**src/rtl/axi4_mem_tester_pkg.sv**
```systemverilog
// Shared definitions for the AXI4 memory tester.
//   state_e  : sequencing states of the tester FSM
//   step()   : byte distance between consecutive burst start addresses
//   pattern(): expected data word for a beat address
// The functions operate on 64-bit containers so that they stay independent of
// the tester's width parameters. Callers cast the result down to their width.
package axi4_mem_tester_pkg;

    typedef enum logic [2:0] {
        IDLE = 3'd0,
        AW   = 3'd1,
        W    = 3'd2,
        B    = 3'd3,
        AR   = 3'd4,
        R    = 3'd5,
        END  = 3'd6
    } state_e;

    // Bytes covered by one burst of burst_len+1 beats of dw bits.
    function automatic int unsigned step(input logic [7:0] burst_len, input int unsigned dw);
        return (32'(burst_len) + 32'd1) * dw / 32'd8;
    endfunction

    // Address truncated/zero-extended to dw bits, XORed with the seed, and
    // optionally inverted. Bits at and above dw are always 0.
    function automatic logic [63:0] pattern(input logic [63:0] addr,
                                            input logic [63:0] seed,
                                            input logic        invert,
                                            input int unsigned dw);
        logic [63:0] mask;
        logic [63:0] p;
        mask = (dw >= 64) ? '1 : ((64'd1 << dw) - 64'd1);
        p    = (addr ^ seed) & mask;
        if (invert) begin
            p = ~p & mask;
        end
        return p;
    endfunction

endpackage

```
**src/rtl/axi4_mem_tester.sv**
```systemverilog
// Self-checking AXI4 master: writes an address-derived pattern over a region
// of NUM_BURSTS bursts, reads it back and compares every beat.
//
// Ports
//   aclk, areset        clock, synchronous active-high reset
//   start, loop         run request (IDLE only), continue-after-pass request
//   busy, done          run in progress, one-cycle end-of-pass pulse
//   pass_cnt, err_cnt   completed passes (wraps), data mismatches (saturates)
//   first_err_addr      byte address of the first mismatch in the run
//   proto_err           sticky rlast misplacement flag
//   aw*/w*/b*/ar*/r*    AXI4 master channels, one transaction outstanding
//
// state | meaning
// IDLE  | waiting for start
// AW    | write address presented, waiting for awready
// W     | streaming BURST_LEN+1 write beats
// B     | waiting for the write response
// AR    | read address presented, waiting for arready
// R     | receiving and checking BURST_LEN+1 read beats
// END   | one-cycle end of pass, done asserted
module axi4_mem_tester
    import axi4_mem_tester_pkg::*;
#(
    parameter int unsigned          A_WIDTH    = 25,
    parameter int unsigned          D_WIDTH    = 16,
    parameter logic [7:0]           BURST_LEN  = 8'd15,
    parameter logic [A_WIDTH-1:0]   BASE_ADDR  = '0,
    parameter int unsigned          NUM_BURSTS = 16,
    parameter logic [D_WIDTH-1:0]   SEED       = '1
) (
    input  logic               aclk,
    input  logic               areset,
    input  logic               start,
    input  logic               loop,
    output logic               busy,
    output logic               done,
    output logic [15:0]        pass_cnt,
    output logic [15:0]        err_cnt,
    output logic [A_WIDTH-1:0] first_err_addr,
    output logic               proto_err,
    output logic               awvalid,
    input  logic               awready,
    output logic [A_WIDTH-1:0] awaddr,
    output logic [7:0]         awlen,
    output logic               wvalid,
    input  logic               wready,
    output logic               wlast,
    output logic [D_WIDTH-1:0] wdata,
    input  logic               bvalid,
    output logic               bready,
    output logic               arvalid,
    input  logic               arready,
    output logic [A_WIDTH-1:0] araddr,
    output logic [7:0]         arlen,
    input  logic               rvalid,
    output logic               rready,
    input  logic               rlast,
    input  logic [D_WIDTH-1:0] rdata
);

    localparam logic [A_WIDTH-1:0] BYTES_A    = A_WIDTH'(D_WIDTH / 8);
    localparam logic [A_WIDTH-1:0] STEP_A     = A_WIDTH'(step(BURST_LEN, D_WIDTH));
    localparam int unsigned        BI_W       = (NUM_BURSTS > 1) ? $clog2(NUM_BURSTS) : 1;
    localparam logic [BI_W-1:0]    LAST_BURST = BI_W'(NUM_BURSTS - 1);

    state_e             state_q;
    logic               busy_q;
    logic               done_q;
    logic [15:0]        pass_cnt_q;
    logic [15:0]        err_cnt_q;
    logic [A_WIDTH-1:0] first_err_addr_q;
    logic               err_seen_q;
    logic               proto_err_q;
    logic               awvalid_q;
    logic [A_WIDTH-1:0] awaddr_q;
    logic               wvalid_q;
    logic               wlast_q;
    logic [D_WIDTH-1:0] wdata_q;
    logic               bready_q;
    logic               arvalid_q;
    logic [A_WIDTH-1:0] araddr_q;
    logic               rready_q;
    logic [BI_W-1:0]    burst_q;
    logic [7:0]         beat_q;
    logic [A_WIDTH-1:0] burst_addr_q;
    logic [A_WIDTH-1:0] beat_addr_q;

    logic [A_WIDTH-1:0] burst_addr_d;
    logic [A_WIDTH-1:0] beat_addr_d;
    logic [D_WIDTH-1:0] wdata_first_d;
    logic [D_WIDTH-1:0] wdata_next_d;
    logic [D_WIDTH-1:0] rdata_exp_d;

    // Pattern polarity follows pass_cnt[0], so a looped pass sees the
    // already-incremented count and writes the inverted pattern.
    always_comb begin
        burst_addr_d  = burst_addr_q + STEP_A;
        beat_addr_d   = beat_addr_q + BYTES_A;
        wdata_first_d = D_WIDTH'(pattern(64'(burst_addr_q), 64'(SEED), pass_cnt_q[0], D_WIDTH));
        wdata_next_d  = D_WIDTH'(pattern(64'(beat_addr_d), 64'(SEED), pass_cnt_q[0], D_WIDTH));
        rdata_exp_d   = D_WIDTH'(pattern(64'(beat_addr_q), 64'(SEED), pass_cnt_q[0], D_WIDTH));
    end

    always_ff @(posedge aclk) begin
        if (areset) begin
            state_q          <= IDLE;
            busy_q           <= 1'b0;
            done_q           <= 1'b0;
            pass_cnt_q       <= '0;
            err_cnt_q        <= '0;
            first_err_addr_q <= '0;
            err_seen_q       <= 1'b0;
            proto_err_q      <= 1'b0;
            awvalid_q        <= 1'b0;
            awaddr_q         <= '0;
            wvalid_q         <= 1'b0;
            wlast_q          <= 1'b0;
            wdata_q          <= '0;
            bready_q         <= 1'b0;
            arvalid_q        <= 1'b0;
            araddr_q         <= '0;
            rready_q         <= 1'b0;
            burst_q          <= '0;
            beat_q           <= '0;
            burst_addr_q     <= '0;
            beat_addr_q      <= '0;
        end else begin
            done_q <= 1'b0;
            case (state_q)
                IDLE: begin
                    if (start) begin
                        err_cnt_q        <= '0;
                        first_err_addr_q <= '0;
                        err_seen_q       <= 1'b0;
                        proto_err_q      <= 1'b0;
                        busy_q           <= 1'b1;
                        burst_q          <= '0;
                        burst_addr_q     <= BASE_ADDR;
                        awaddr_q         <= BASE_ADDR;
                        awvalid_q        <= 1'b1;
                        state_q          <= AW;
                    end
                end
                AW: begin
                    if (awready) begin
                        awvalid_q   <= 1'b0;
                        wvalid_q    <= 1'b1;
                        wdata_q     <= wdata_first_d;
                        wlast_q     <= (BURST_LEN == 8'd0);
                        beat_q      <= '0;
                        beat_addr_q <= burst_addr_q;
                        state_q     <= W;
                    end
                end
                W: begin
                    if (wready) begin
                        if (beat_q == BURST_LEN) begin
                            wvalid_q <= 1'b0;
                            wlast_q  <= 1'b0;
                            bready_q <= 1'b1;
                            state_q  <= B;
                        end else begin
                            beat_q      <= beat_q + 8'd1;
                            beat_addr_q <= beat_addr_d;
                            wdata_q     <= wdata_next_d;
                            wlast_q     <= ((beat_q + 8'd1) == BURST_LEN);
                        end
                    end
                end
                B: begin
                    if (bvalid) begin
                        bready_q <= 1'b0;
                        if (burst_q == LAST_BURST) begin
                            burst_q      <= '0;
                            burst_addr_q <= BASE_ADDR;
                            araddr_q     <= BASE_ADDR;
                            arvalid_q    <= 1'b1;
                            state_q      <= AR;
                        end else begin
                            burst_q      <= burst_q + 1'b1;
                            burst_addr_q <= burst_addr_d;
                            awaddr_q     <= burst_addr_d;
                            awvalid_q    <= 1'b1;
                            state_q      <= AW;
                        end
                    end
                end
                AR: begin
                    if (arready) begin
                        arvalid_q   <= 1'b0;
                        rready_q    <= 1'b1;
                        beat_q      <= '0;
                        beat_addr_q <= burst_addr_q;
                        state_q     <= R;
                    end
                end
                R: begin
                    if (rvalid && rready_q) begin
                        if (rdata != rdata_exp_d) begin
                            if (err_cnt_q != 16'hFFFF) begin
                                err_cnt_q <= err_cnt_q + 16'd1;
                            end
                            if (!err_seen_q) begin
                                first_err_addr_q <= beat_addr_q;
                                err_seen_q       <= 1'b1;
                            end
                        end
                        if (rlast != (beat_q == BURST_LEN)) begin
                            proto_err_q <= 1'b1;
                        end
                        // Beat count alone terminates the burst; rlast only
                        // feeds the protocol check.
                        if (beat_q == BURST_LEN) begin
                            rready_q <= 1'b0;
                            if (burst_q == LAST_BURST) begin
                                done_q     <= 1'b1;
                                pass_cnt_q <= pass_cnt_q + 16'd1;
                                state_q    <= END;
                            end else begin
                                burst_q      <= burst_q + 1'b1;
                                burst_addr_q <= burst_addr_d;
                                araddr_q     <= burst_addr_d;
                                arvalid_q    <= 1'b1;
                                state_q      <= AR;
                            end
                        end else begin
                            beat_q      <= beat_q + 8'd1;
                            beat_addr_q <= beat_addr_d;
                        end
                    end
                end
                END: begin
                    if (loop) begin
                        burst_q      <= '0;
                        burst_addr_q <= BASE_ADDR;
                        awaddr_q     <= BASE_ADDR;
                        awvalid_q    <= 1'b1;
                        state_q      <= AW;
                    end else begin
                        busy_q  <= 1'b0;
                        state_q <= IDLE;
                    end
                end
                default: state_q <= IDLE;
            endcase
        end
    end

    assign busy           = busy_q;
    assign done           = done_q;
    assign pass_cnt       = pass_cnt_q;
    assign err_cnt        = err_cnt_q;
    assign first_err_addr = first_err_addr_q;
    assign proto_err      = proto_err_q;
    assign awvalid        = awvalid_q;
    assign awaddr         = awaddr_q;
    assign awlen          = BURST_LEN;
    assign wvalid         = wvalid_q;
    assign wlast          = wlast_q;
    assign wdata          = wdata_q;
    assign bready         = bready_q;
    assign arvalid        = arvalid_q;
    assign araddr         = araddr_q;
    assign arlen          = BURST_LEN;
    assign rready         = rready_q;

endmodule

```
**config.mk**
```make
export PLATFORM = ihp-sg13g2
export DESIGN_NAME = axi4_mem_tester
export DESIGN_NICKNAME = d
export VERILOG_FILES = /design/src/rtl/axi4_mem_tester_pkg.sv /design/src/rtl/axi4_mem_tester.sv
export SDC_FILE = /design/constraint.sdc
export NUM_CORES = 1
export LEC_CHECK = 0
export BUFFER_PORTS_ARGS = -buffer_cell sg13g2_buf_2
export CORE_ASPECT_RATIO = 1.1
export CORE_MARGIN = 20
export CORE_UTILIZATION = 30
export CTS_CLUSTER_SIZE = 5
export DETAILED_ROUTE_END_ITERATION = 12
export GPL_ROUTABILITY_DRIVEN = 0
export PLACE_DENSITY_LB_ADDON = 0.3
export SKIP_LAST_GASP = 1
export SLEW_MARGIN = 20
export SYNTH_ARGS = -nofsm -noshare
export SYNTH_HDL_FRONTEND = slang
export SYNTH_SLANG_ARGS = --single-unit
export TNS_END_PERCENT = 1
```
**constraint.sdc**
```tcl
create_clock -name aclk -period 3.5 [get_ports aclk]
set_input_delay 0.175 -clock aclk [delete_from_list [all_inputs] [get_ports aclk]]
set_output_delay 0.175 -clock aclk [all_outputs]
set_load 0.01 [all_outputs]
```
==> qor.txt, run 1 <==
Routed vias/inst: 5.739
Fillers: 4075
TritonCTS clock tree: built
Fin crit share: 67.41%
CP required: 3.75 ns
Seq pwr share: 52.5%
Status: finished, violations left
Vias in the first global route: 9447
IO Count: 174
Worst setup path start: state_q[2]$_SDFFE_PP0P_
Clock network fraction of design power: 37.7%
CP arrival: 2.61 ns
Worst-path fanout max: 8
Critical Path Start Type: flop
Metal4 WL: 1306 um
Clock-pin slew on the worst setup and hold paths: 0.03 ns
Synth Register Bits: 181
Initial antenna violation count: 0
Largest stage delay, worst path: 0.36 ns
Top layer in use: Metal4
Hold Crit Class: in -> reg
Die X: 281.6 um
Max-fanout violation count: 1
Count of cell types in the netlist: 34
Final WL: 45390 um
Mean Syn Cell Area: 15.27 um^2
Metal2 wire length: 22180 um
Max Slew Vio Count: 0
Crit. End Element: flop
First-pass detailed-route iteration total: 5
Dpl hpwl: 35920 um
Failing checks: max-fanout violations
Antenna viol nets, final: 0
Antenna diode count: 0
Tap Count: 0
Pwr per Cell Area: 240.4 mW/mm^2
Switching Share: 19.98%
Remaining global-route overflow: 0
CP cell instances: buf_1 -> nand3b_1 -> o21ai_1 -> a221oi_1 -> buf_2 -> buf_2 -> buf_1 -> o21ai_1 -> nand2_1 -> o21ai_1 -> nor2b_1
R2r startpoint: state_q[2]$_SDFFE_PP0P_
Cts repair resizes: 0
Combinational fraction of design power: 9.9%
Layout area overhead: 19.80%
Register area share after synthesis: 46.04%
Worst r2r path cells: 11
Core area: 0.06285 mm^2
Switching pwr: 0.001108 W
Minimum clock period: 2.359 ns
Metal3 wire length: 21900 um
Die H: 305.7 um
Clock Tree Buf Depth: 3
Yosys warns: 1
Initial cell density of the core: 30.65%
Hold Path Stages: 3
Num CTS Buffers: 49
Leak: 2579 nW
Critical path's slowest cell: nand3b_1
Fin util: 36.71%
Root buf cell: buf_8
RSZ-0062 raised after global routing: false
FP Rows: 69
Htree depth: 5
Int Power: 0.004436 W
Worst-margin pin slew: 0.7248 ns
Final Hold Fails: 0
Synth Flop Type: dfrbpq_1
Top cells by count, synth: dfrbpq_1, nor2_1, buf_1, o21ai_1, a21oi_1
F_max: 423.9 MHz
Nets: 1635
Layout Skew: 0.01503 ns
Maxcap violations: 0
Top-count cell post-synth: dfrbpq_1
Synth top area share: 46.04%
Top cell by count, worst path: o21ai_1
Layout cell share with drive strength beyond 1: 12.67%
Critical R2R Capture: beat_addr_q[9]$_SDFFE_PP0P_
Setup TNS: 0 ns
# port buffers: 146
# setup viols final: 0
DR iter-0 viols: 433
Worst-Skew Late Latency: 0.38 ns
Worst Hold Path EP: bready$_SDFFE_PP0P_
Clock sinks: 181
Die ar.: 0.08609 mm^2
Crit Path Class: reg -> reg
WL per Instance: 28.05 um
Vias after detailed routing: 9286
First-pass GRT wire length: 68310 um
Gate Count Post-Synth: 1261
Rel. slew slack: 71.09%
Hold Startpoint: wready
VDD IR max: 0.005877 V
Total GRT Usage: 6.863%
R2R Setup Slk: 1.14 ns
Cell Area, Synth: 0.01926 mm^2
Largest area contributor in the netlist: dfrbpq_1
Largest net degree at the start of global routing: 17
DR DRC count: 0
Synth top area cells: dfrbpq_1, nor2_1, o21ai_1
[stage by stage]
stage          setup slack (ns)  hold slack (ns)  cells  power, W  cell area, um^2
2_1_floorplan             1.943           0.2682   1467  0.003321            20750
3_3_place_gp              1.218           0.2735   1557  0.003476            21490
3_5_place_dp              1.200           0.2806   1557  0.003482            21490
4_1_cts                   1.178          0.01005   1618  0.005573            23070
5_1_grt                  0.9201         0.007445   1618  0.005734            23070
6_report                  1.141          0.04049   1618  0.005547            23070
[how the worst max path moves through the flow]
stage,cells past startpoint,slack [ns],endpoint
global placement,11,1.22,burst_addr_q[10]$_SDFFE_PP0P_
detailed placement,11,1.20,beat_addr_q[9]$_SDFFE_PP0P_
CTS,11,1.18,beat_addr_q[9]$_SDFFE_PP0P_
finish,11,1.14,beat_addr_q[9]$_SDFFE_PP0P_
floorplan,11,1.94,beat_addr_q[24]$_SDFFE_PP0P_
global route,11,0.92,burst_addr_q[10]$_SDFFE_PP0P_
[layer usage]
metal | global-route usage [%] | vias up
Metal3 | 11.78 | 207
Metal1 | - | 4886
Metal2 | 16.06 | 4193
Metal5 | 0 | -
Metal4 | 0.05023 | 0
[timing repair]
action                                  CTS  global route
hold buffers                              1             0
endpoints found under the setup margin    0             0
setup buffers                             0             0
hold endpoints to repair                  1             0
[area by class of cell]
type / instances / area [um^2] / area share (%)
clock inverters: 11 / 59.88 / 0.2595
repair buffers: 244 / 2048 / 8.878
inverters: 33 / 179.6 / 0.7785
tie cells: 208 / 1510 / 6.542
flip-flops and latches: 181 / 8867 / 38.43
clock buffers: 49 / 1504 / 6.519
multi-input cells: 892 / 8905 / 38.59
[layout by cell type (no fill, tap or decap), drive strengths merged, types with 39 or more instances in the layout]
| cell type | count |
|---|---|
| tiehi | 189 |
| nand2 | 96 |
| a21oi | 99 |
| nor2 | 134 |
| dfrbpq | 181 |
| inv | 44 |
| o21ai | 100 |
| xnor2 | 45 |
| and2 | 73 |
| buf | 292 |
| a22oi | 39 |
[worst max-delay path, delay by kind of cell (launching register included)]
kind / cells / cell delay (ns)
AO/OA/AOI/OAI: 4 / 0.82
buffers and inverters: 4 / 0.64
AND/OR/NAND/NOR: 3 / 0.53
flip-flops: 1 / 0.24
[flip-flops by register name, indices dropped and copies added, names as in the netlist, 3 cells and up]
register,flops
beat_addr_q,24
err_cnt,16
first_err_addr,24
state_q,3
wdata,16
burst_q,4
awaddr,20
pass_cnt,16
beat_q,8
burst_addr_q,20
araddr,20
[cell families (layout without fill, tap and decap cells)]
family / count (synthesis) / after routing / synth area share [%]
compound gates: 270 / 270 / 13.75
buf+inv: 186 / 337 / 7.650
simple gates: 518 / 518 / 24.04
flops: 181 / 181 / 46.04
other cells: 2 / 208 / 0.07537
mux: 32 / 32 / 3.015
xor+xnor: 72 / 72 / 5.427
[power by group through the flow]
stage | clock (W) | sequential, W | combinational, W
3_5_place_dp | 0 | 0.00294 | 0.000544
4_1_cts | 0.00211 | 0.00291 | 0.000547
6_report | 0.00209 | 0.00291 | 0.000548
3_3_place_gp | 0 | 0.00294 | 0.000541
5_1_grt | 0.00221 | 0.00291 | 0.000612
2_1_floorplan | 0 | 0.00293 | 0.000387
Power figures use the tool's default switching activity.
==> run 2: changes to the inputs <==
==> constraint.sdc (replaced) <==
create_clock -name aclk -period 2.4 [get_ports aclk]
set_input_delay 0.12 -clock aclk [delete_from_list [all_inputs] [get_ports aclk]]
set_output_delay 0.12 -clock aclk [all_outputs]
set_load 0.01 [all_outputs]
==> qor.txt, run 2 (same netlist as run 1, synthesis figures left out) <==
Root buf cell: buf_8
Minimum clock period: 1.990 ns
Die H: 305.7 um
Metal4 Usage GRT: 0.04019%
DR iter-0 viols: 473
VDD IR max: 0.006364 V
Non-filler cells, final: 1638
Commonest non-fill, non-tap cells in the layout: tiehi, dfrbpq_1, buf_2
CP arrival: 2.24 ns
RSZ-0062 raised after global routing: false
Setup TNS: 0 ns
FP Rows: 69
Die X: 281.6 um
Vias in the first global route: 9628
Layer with the highest usage: Metal2
Clock sinks: 181
WL per Instance: 27.59 um
Global Route Metal3 Usage: 11.92%
Largest net degree at the start of global routing: 17
Dpl hpwl: 36670 um
CP cell instances: nand4_1 -> buf_2 -> a21oi_1 -> buf_1 -> buf_1 -> nor2_1 -> o21ai_1 -> a21oi_1
CP required: 2.65 ns
Layout area overhead: 20.70%
Die ar.: 0.08609 mm^2
Max Slew Vio Count: 0
Layout Skew: 0.005629 ns
Cell count after placement: 1574
DR DRC count: 0
Largest stage delay, worst path: 0.43 ns
Fillers: 4096
Vias after detailed routing: 9279
Initial antenna violation count: 0
Post-CTS Setup Inserts: 0
Total GRT Usage: 6.903%
Remaining global-route overflow: 0
First-pass GRT wire length: 68470 um
TritonCTS clock tree: built
Clock-pin slew on the worst setup and hold paths: 0.03 ns
# port buffers: 146
Routed vias/inst: 5.665
CP top delay family: buffers and inverters
Hold Crit Class: in -> reg
Commonest non-fill, non-tap cell in the layout: tiehi
Nets: 1655
Rel. slew slack: 78.07%
IO Count: 174
Core area: 0.06285 mm^2
Cts repair resizes: 0
Htree depth: 5
Num CTS Buffers: 49
Critical Path Start Type: flop
Worst-Skew Late Latency: 0.37 ns
CP bufs+invs: 3
Layout cell share with drive strength beyond 1: 12.52%
Status: finished, violations left
Leak: 2566 nW
Worst-margin pin slew: 0.5500 ns
Cts hold-fix bufs: 4
Antenna viol nets, final: 0
Failing checks: max-fanout violations
Crit Path Class: reg -> reg
Fin crit share: 82.93%
Initial cell density of the core: 30.65%
F_max: 502.4 MHz
Final WL: 45200 um
Final Hold Fails: 0
Antenna diode count: 0
Metal2 usage: 16.07%
Worst-path fanout max: 8
First-pass detailed-route iteration total: 4
Tap Count: 0
Clock Tree Buf Depth: 3
Crit. End Element: flop
Pwr per Cell Area: 347.0 mW/mm^2
# setup viols final: 0
Critical path's slowest cell: nand4_1
Max-fanout violation count: 1
Maxcap violations: 0
-- run 2: changes by cell type in the layout (fill, tap and decap cells not counted), sizes merged --
cell,change
buf,+17
dlygate4sd3,+3
-- run 2: metal layers --
metal	wire length [um]	part of all wire, %
Metal5	28	0.062
Metal4	1103	2.4
Metal3	21720	48
Metal2	22340	49
-- run 2: cell type report --
cell class                 count  area (um^2)  share of cell area, %
clock inverter                11        59.88                 0.2576
multi-input combinational    892         8905                  38.31
sequential                   181         8867                  38.14
tie                          208         1510                  6.494
timing repair buffer         264         2221                  9.554
inverter                      33        179.6                 0.7727
clock buffer                  49         1504                  6.471
-- run 2: worst min-delay path: stages --
cell,delay (ns)
buf_2,0.06
a21oi_1,0.06
or2_1,0.07
a21oi_1,0.05
-- run 2: per-stage QoR --
stage / hold slack [ns] / area (um^2) / util (%) / total power [W] / worst slack [ns]
2_1_floorplan: 0.2363 / 20750 / - / 0.004842 / 0.8427
3_3_place_gp: 0.2748 / 21620 / 34.40 / 0.005082 / 0.4816
3_5_place_dp: 0.2770 / 21620 / 34.40 / 0.005091 / 0.4557
4_1_cts: 0.01407 / 23250 / 36.99 / 0.008121 / 0.4350
5_1_grt: 0.02834 / 23250 / 36.99 / 0.008351 / 0.2152
6_report: 0.04166 / 23250 / 36.99 / 0.008067 / 0.4097
-- run 2: where the power goes --
group | internal (W) | switching, W | total (W)
clock network | 0.00199 | 0.00102 | 0.00301
logic | 0.000282 | 0.000525 | 0.000807
registers | 0.00421 | 0.0000409 | 0.00425
-- run 2: worst paths after layout --
check / start / depth (start not counted) / endpoint / slack [ns]
hold reg to reg: araddr[11]$_SDFFE_PP0P_ / 2 / araddr[11]$_SDFFE_PP0P_ / 0.28
hold / removal: arready / 4 / rready$_SDFFE_PP0P_ / 0.04
setup / recovery: burst_q[0]$_SDFFE_PP0P_ / 8 / burst_addr_q[11]$_SDFFE_PP0P_ / 0.41
setup reg to reg: burst_q[0]$_SDFFE_PP0P_ / 8 / burst_addr_q[11]$_SDFFE_PP0P_ / 0.41
==> run 3: changes to the inputs <==
==> constraint.sdc (replaced) <==
create_clock -name aclk -period 1.75 [get_ports aclk]
set_input_delay 0.0875 -clock aclk [delete_from_list [all_inputs] [get_ports aclk]]
set_output_delay 0.0875 -clock aclk [all_outputs]
set_load 0.01 [all_outputs]
==> qor.txt, run 3 (same netlist as run 1, synthesis figures left out) <==
Commonest non-fill, non-tap cell in the layout: tiehi
Clock-pin slew on the worst setup and hold paths: 0.03 ns
Largest net degree at the start of global routing: 17
Crit. End Element: flop
Rel. slew slack: 85.89%
WHS: 0.02658 ns
Max-fanout violation count: 1
Dpl hpwl: 37160 um
F_max: 597.7 MHz
CP top delay family: simple AND/OR/NAND/NOR gates
Final instance area: 0.02384 mm^2
R2r startpoint: beat_q[2]$_SDFFE_PP0P_
Critical R2R Capture: burst_addr_q[8]$_SDFFE_PP0P_
Worst-Skew Late Latency: 0.37 ns
Initial antenna violation count: 0
Htree depth: 5
CP bufs+invs: 2
Max Slew Vio Count: 0
Clock sinks: 181
Layout Skew: 0.006311 ns
Die X: 281.6 um
Failing checks: max-fanout violations
CP cell instances: and4_1 -> and4_1 -> and2_1 -> o21ai_1 -> buf_2 -> buf_1 -> nor3_1 -> a21oi_1 -> nor2_1
FP Rows: 69
Fillers: 4047
Pwr per Cell Area: 469.6 mW/mm^2
IO Count: 174
Initial cell density of the core: 30.65%
Remaining global-route overflow: 0
Vias after detailed routing: 9539
First-pass detailed-route iteration total: 5
DR DRC count: 0
Hold Path Stages: 3
Worst-margin pin slew: 0.3538 ns
Antenna diode count: 0
Vias in the first global route: 9907
TritonCTS clock tree: built
CP arrival: 1.92 ns
Post-Place Cell Area: 0.02218 mm^2
Maxcap violations: 0
Antenna viol nets, final: 0
Largest stage delay, worst path: 0.25 ns
Leak: 2538 nW
CP required: 1.99 ns
Top cell by count, worst path: and4_1
Number of cells on the critical path: 9
Clock Tree Buf Depth: 3
Pre-CTS setup slack: 0.07690 ns
# setup viols final: 0
Layout cell share with drive strength beyond 1: 14.04%
WL per Instance: 26.99 um
Final Hold Fails: 0
Routed vias/inst: 5.628
Core area: 0.06285 mm^2
R2R Setup Slk: 0.08 ns
Worst Hold Path EP: bready$_SDFFE_PP0P_
Fin util: 37.94%
Worst r2r path cells: 9
Nets: 1712
Critical Path Start Type: flop
Final WL: 45750 um
Die H: 305.7 um
Critical path's slowest cell: and4_1
Worst-path fanout max: 8
VDD IR max: 0.01365 V
Tap Count: 0
Commonest non-fill, non-tap cells in the layout: tiehi, dfrbpq_1, buf_2
Total GRT Usage: 6.986%
Worst setup margin: 0.07684 ns
Cell count after placement: 1629
# port buffers: 146
Minimum clock period: 1.673 ns
Hold Crit Class: in -> reg
Die ar.: 0.08609 mm^2
DR iter-0 viols: 418
Num CTS Buffers: 49
Non-filler cells, final: 1695
Layout area overhead: 23.80%
Fin crit share: 95.61%
Status: finished, violations left
First-pass GRT wire length: 69660 um
RSZ-0062 raised after global routing: true
Hold Startpoint: bvalid
Crit Path Class: reg -> reg
Root buf cell: buf_8
run 3: changes by cell type in the layout (fill, tap and decap cells not counted):
cell | before | now
buf_8 | 33 | 40
buf_4 | 0 | 3
buf_2 | 148 | 170
buf_1 | 112 | 137
nor3_1 | 37 | 36
nor3_2 | 0 | 1
run 3: power breakdown:
group | internal [W] | total [W] | switching [W]
Clock | 0.00273 | 0.00413 | 0.00139
Combinational | 0.000486 | 0.00124 | 0.000759
Sequential | 0.00577 | 0.00582 | 0.0000559
Total | 0.00899 | 0.0112 | 0.00221
run 3: per-stage QoR:
| stage | TNS (ns) | power (W) |
|---|---|---|
| floorplan | 0 | 0.006641 |
| CTS | 0 | 0.01127 |
| detailed placement | 0 | 0.007110 |
| finish | 0 | 0.01120 |
| global route | -0.1598 | 0.01161 |
| global placement | -0.02554 | 0.007101 |
run 3: worst max path at each step:
stage                                      startpoint                            end  slack (ns)
after floorplan           beat_addr_q[4]$_SDFFE_PP0P_   beat_addr_q[24]$_SDFFE_PP0P_        0.19
after global placement        burst_q[0]$_SDFFE_PP0P_       pass_cnt[9]$_SDFFE_PP0P_       -0.03
after detailed placement      burst_q[2]$_SDFFE_PP0P_       pass_cnt[9]$_SDFFE_PP0P_        0.08
after CTS                     burst_q[2]$_SDFFE_PP0P_       pass_cnt[9]$_SDFFE_PP0P_        0.05
after global routing           beat_q[2]$_SDFFE_PP0P_  burst_addr_q[17]$_SDFFE_PP0P_       -0.03
final                          beat_q[2]$_SDFFE_PP0P_   burst_addr_q[8]$_SDFFE_PP0P_        0.08
run 3: routing by layer:
| layer | wire length (um) | global-route usage, % |
|---|---|---|
| Metal4 | 982 | 0.005023 |
| Metal2 | 22480 | 16.05 |
| Metal5 | 17 | 0 |
| Metal3 | 22260 | 12.26 |
run 3: cell type report:
| cell class | count | area (um^2) | share of cell area, % |
|---|---|---|---|
| repair buffers | 321 | 2811 | 11.79 |
| flip-flops and latches | 181 | 8867 | 37.19 |
| inverters | 33 | 179.6 | 0.7534 |
| multi-input cells | 892 | 8912 | 37.38 |
| tie cells | 208 | 1510 | 6.331 |
| clock buffers | 49 | 1504 | 6.309 |
| clock inverters | 11 | 59.88 | 0.2511 |
run 3: tightest hold or removal path: stages:
cell and delay, ns:
buf_2 0.09, a21o_1 0.11, a221oi_1 0.07
run 3: timing repair:
action | CTS | global route
gates resized for setup | 0 | 1
endpoints found under the hold margin | 4 | 0
setup buffers | 0 | 2
hold buffers | 4 | 0
setup endpoints to repair | 0 | 24
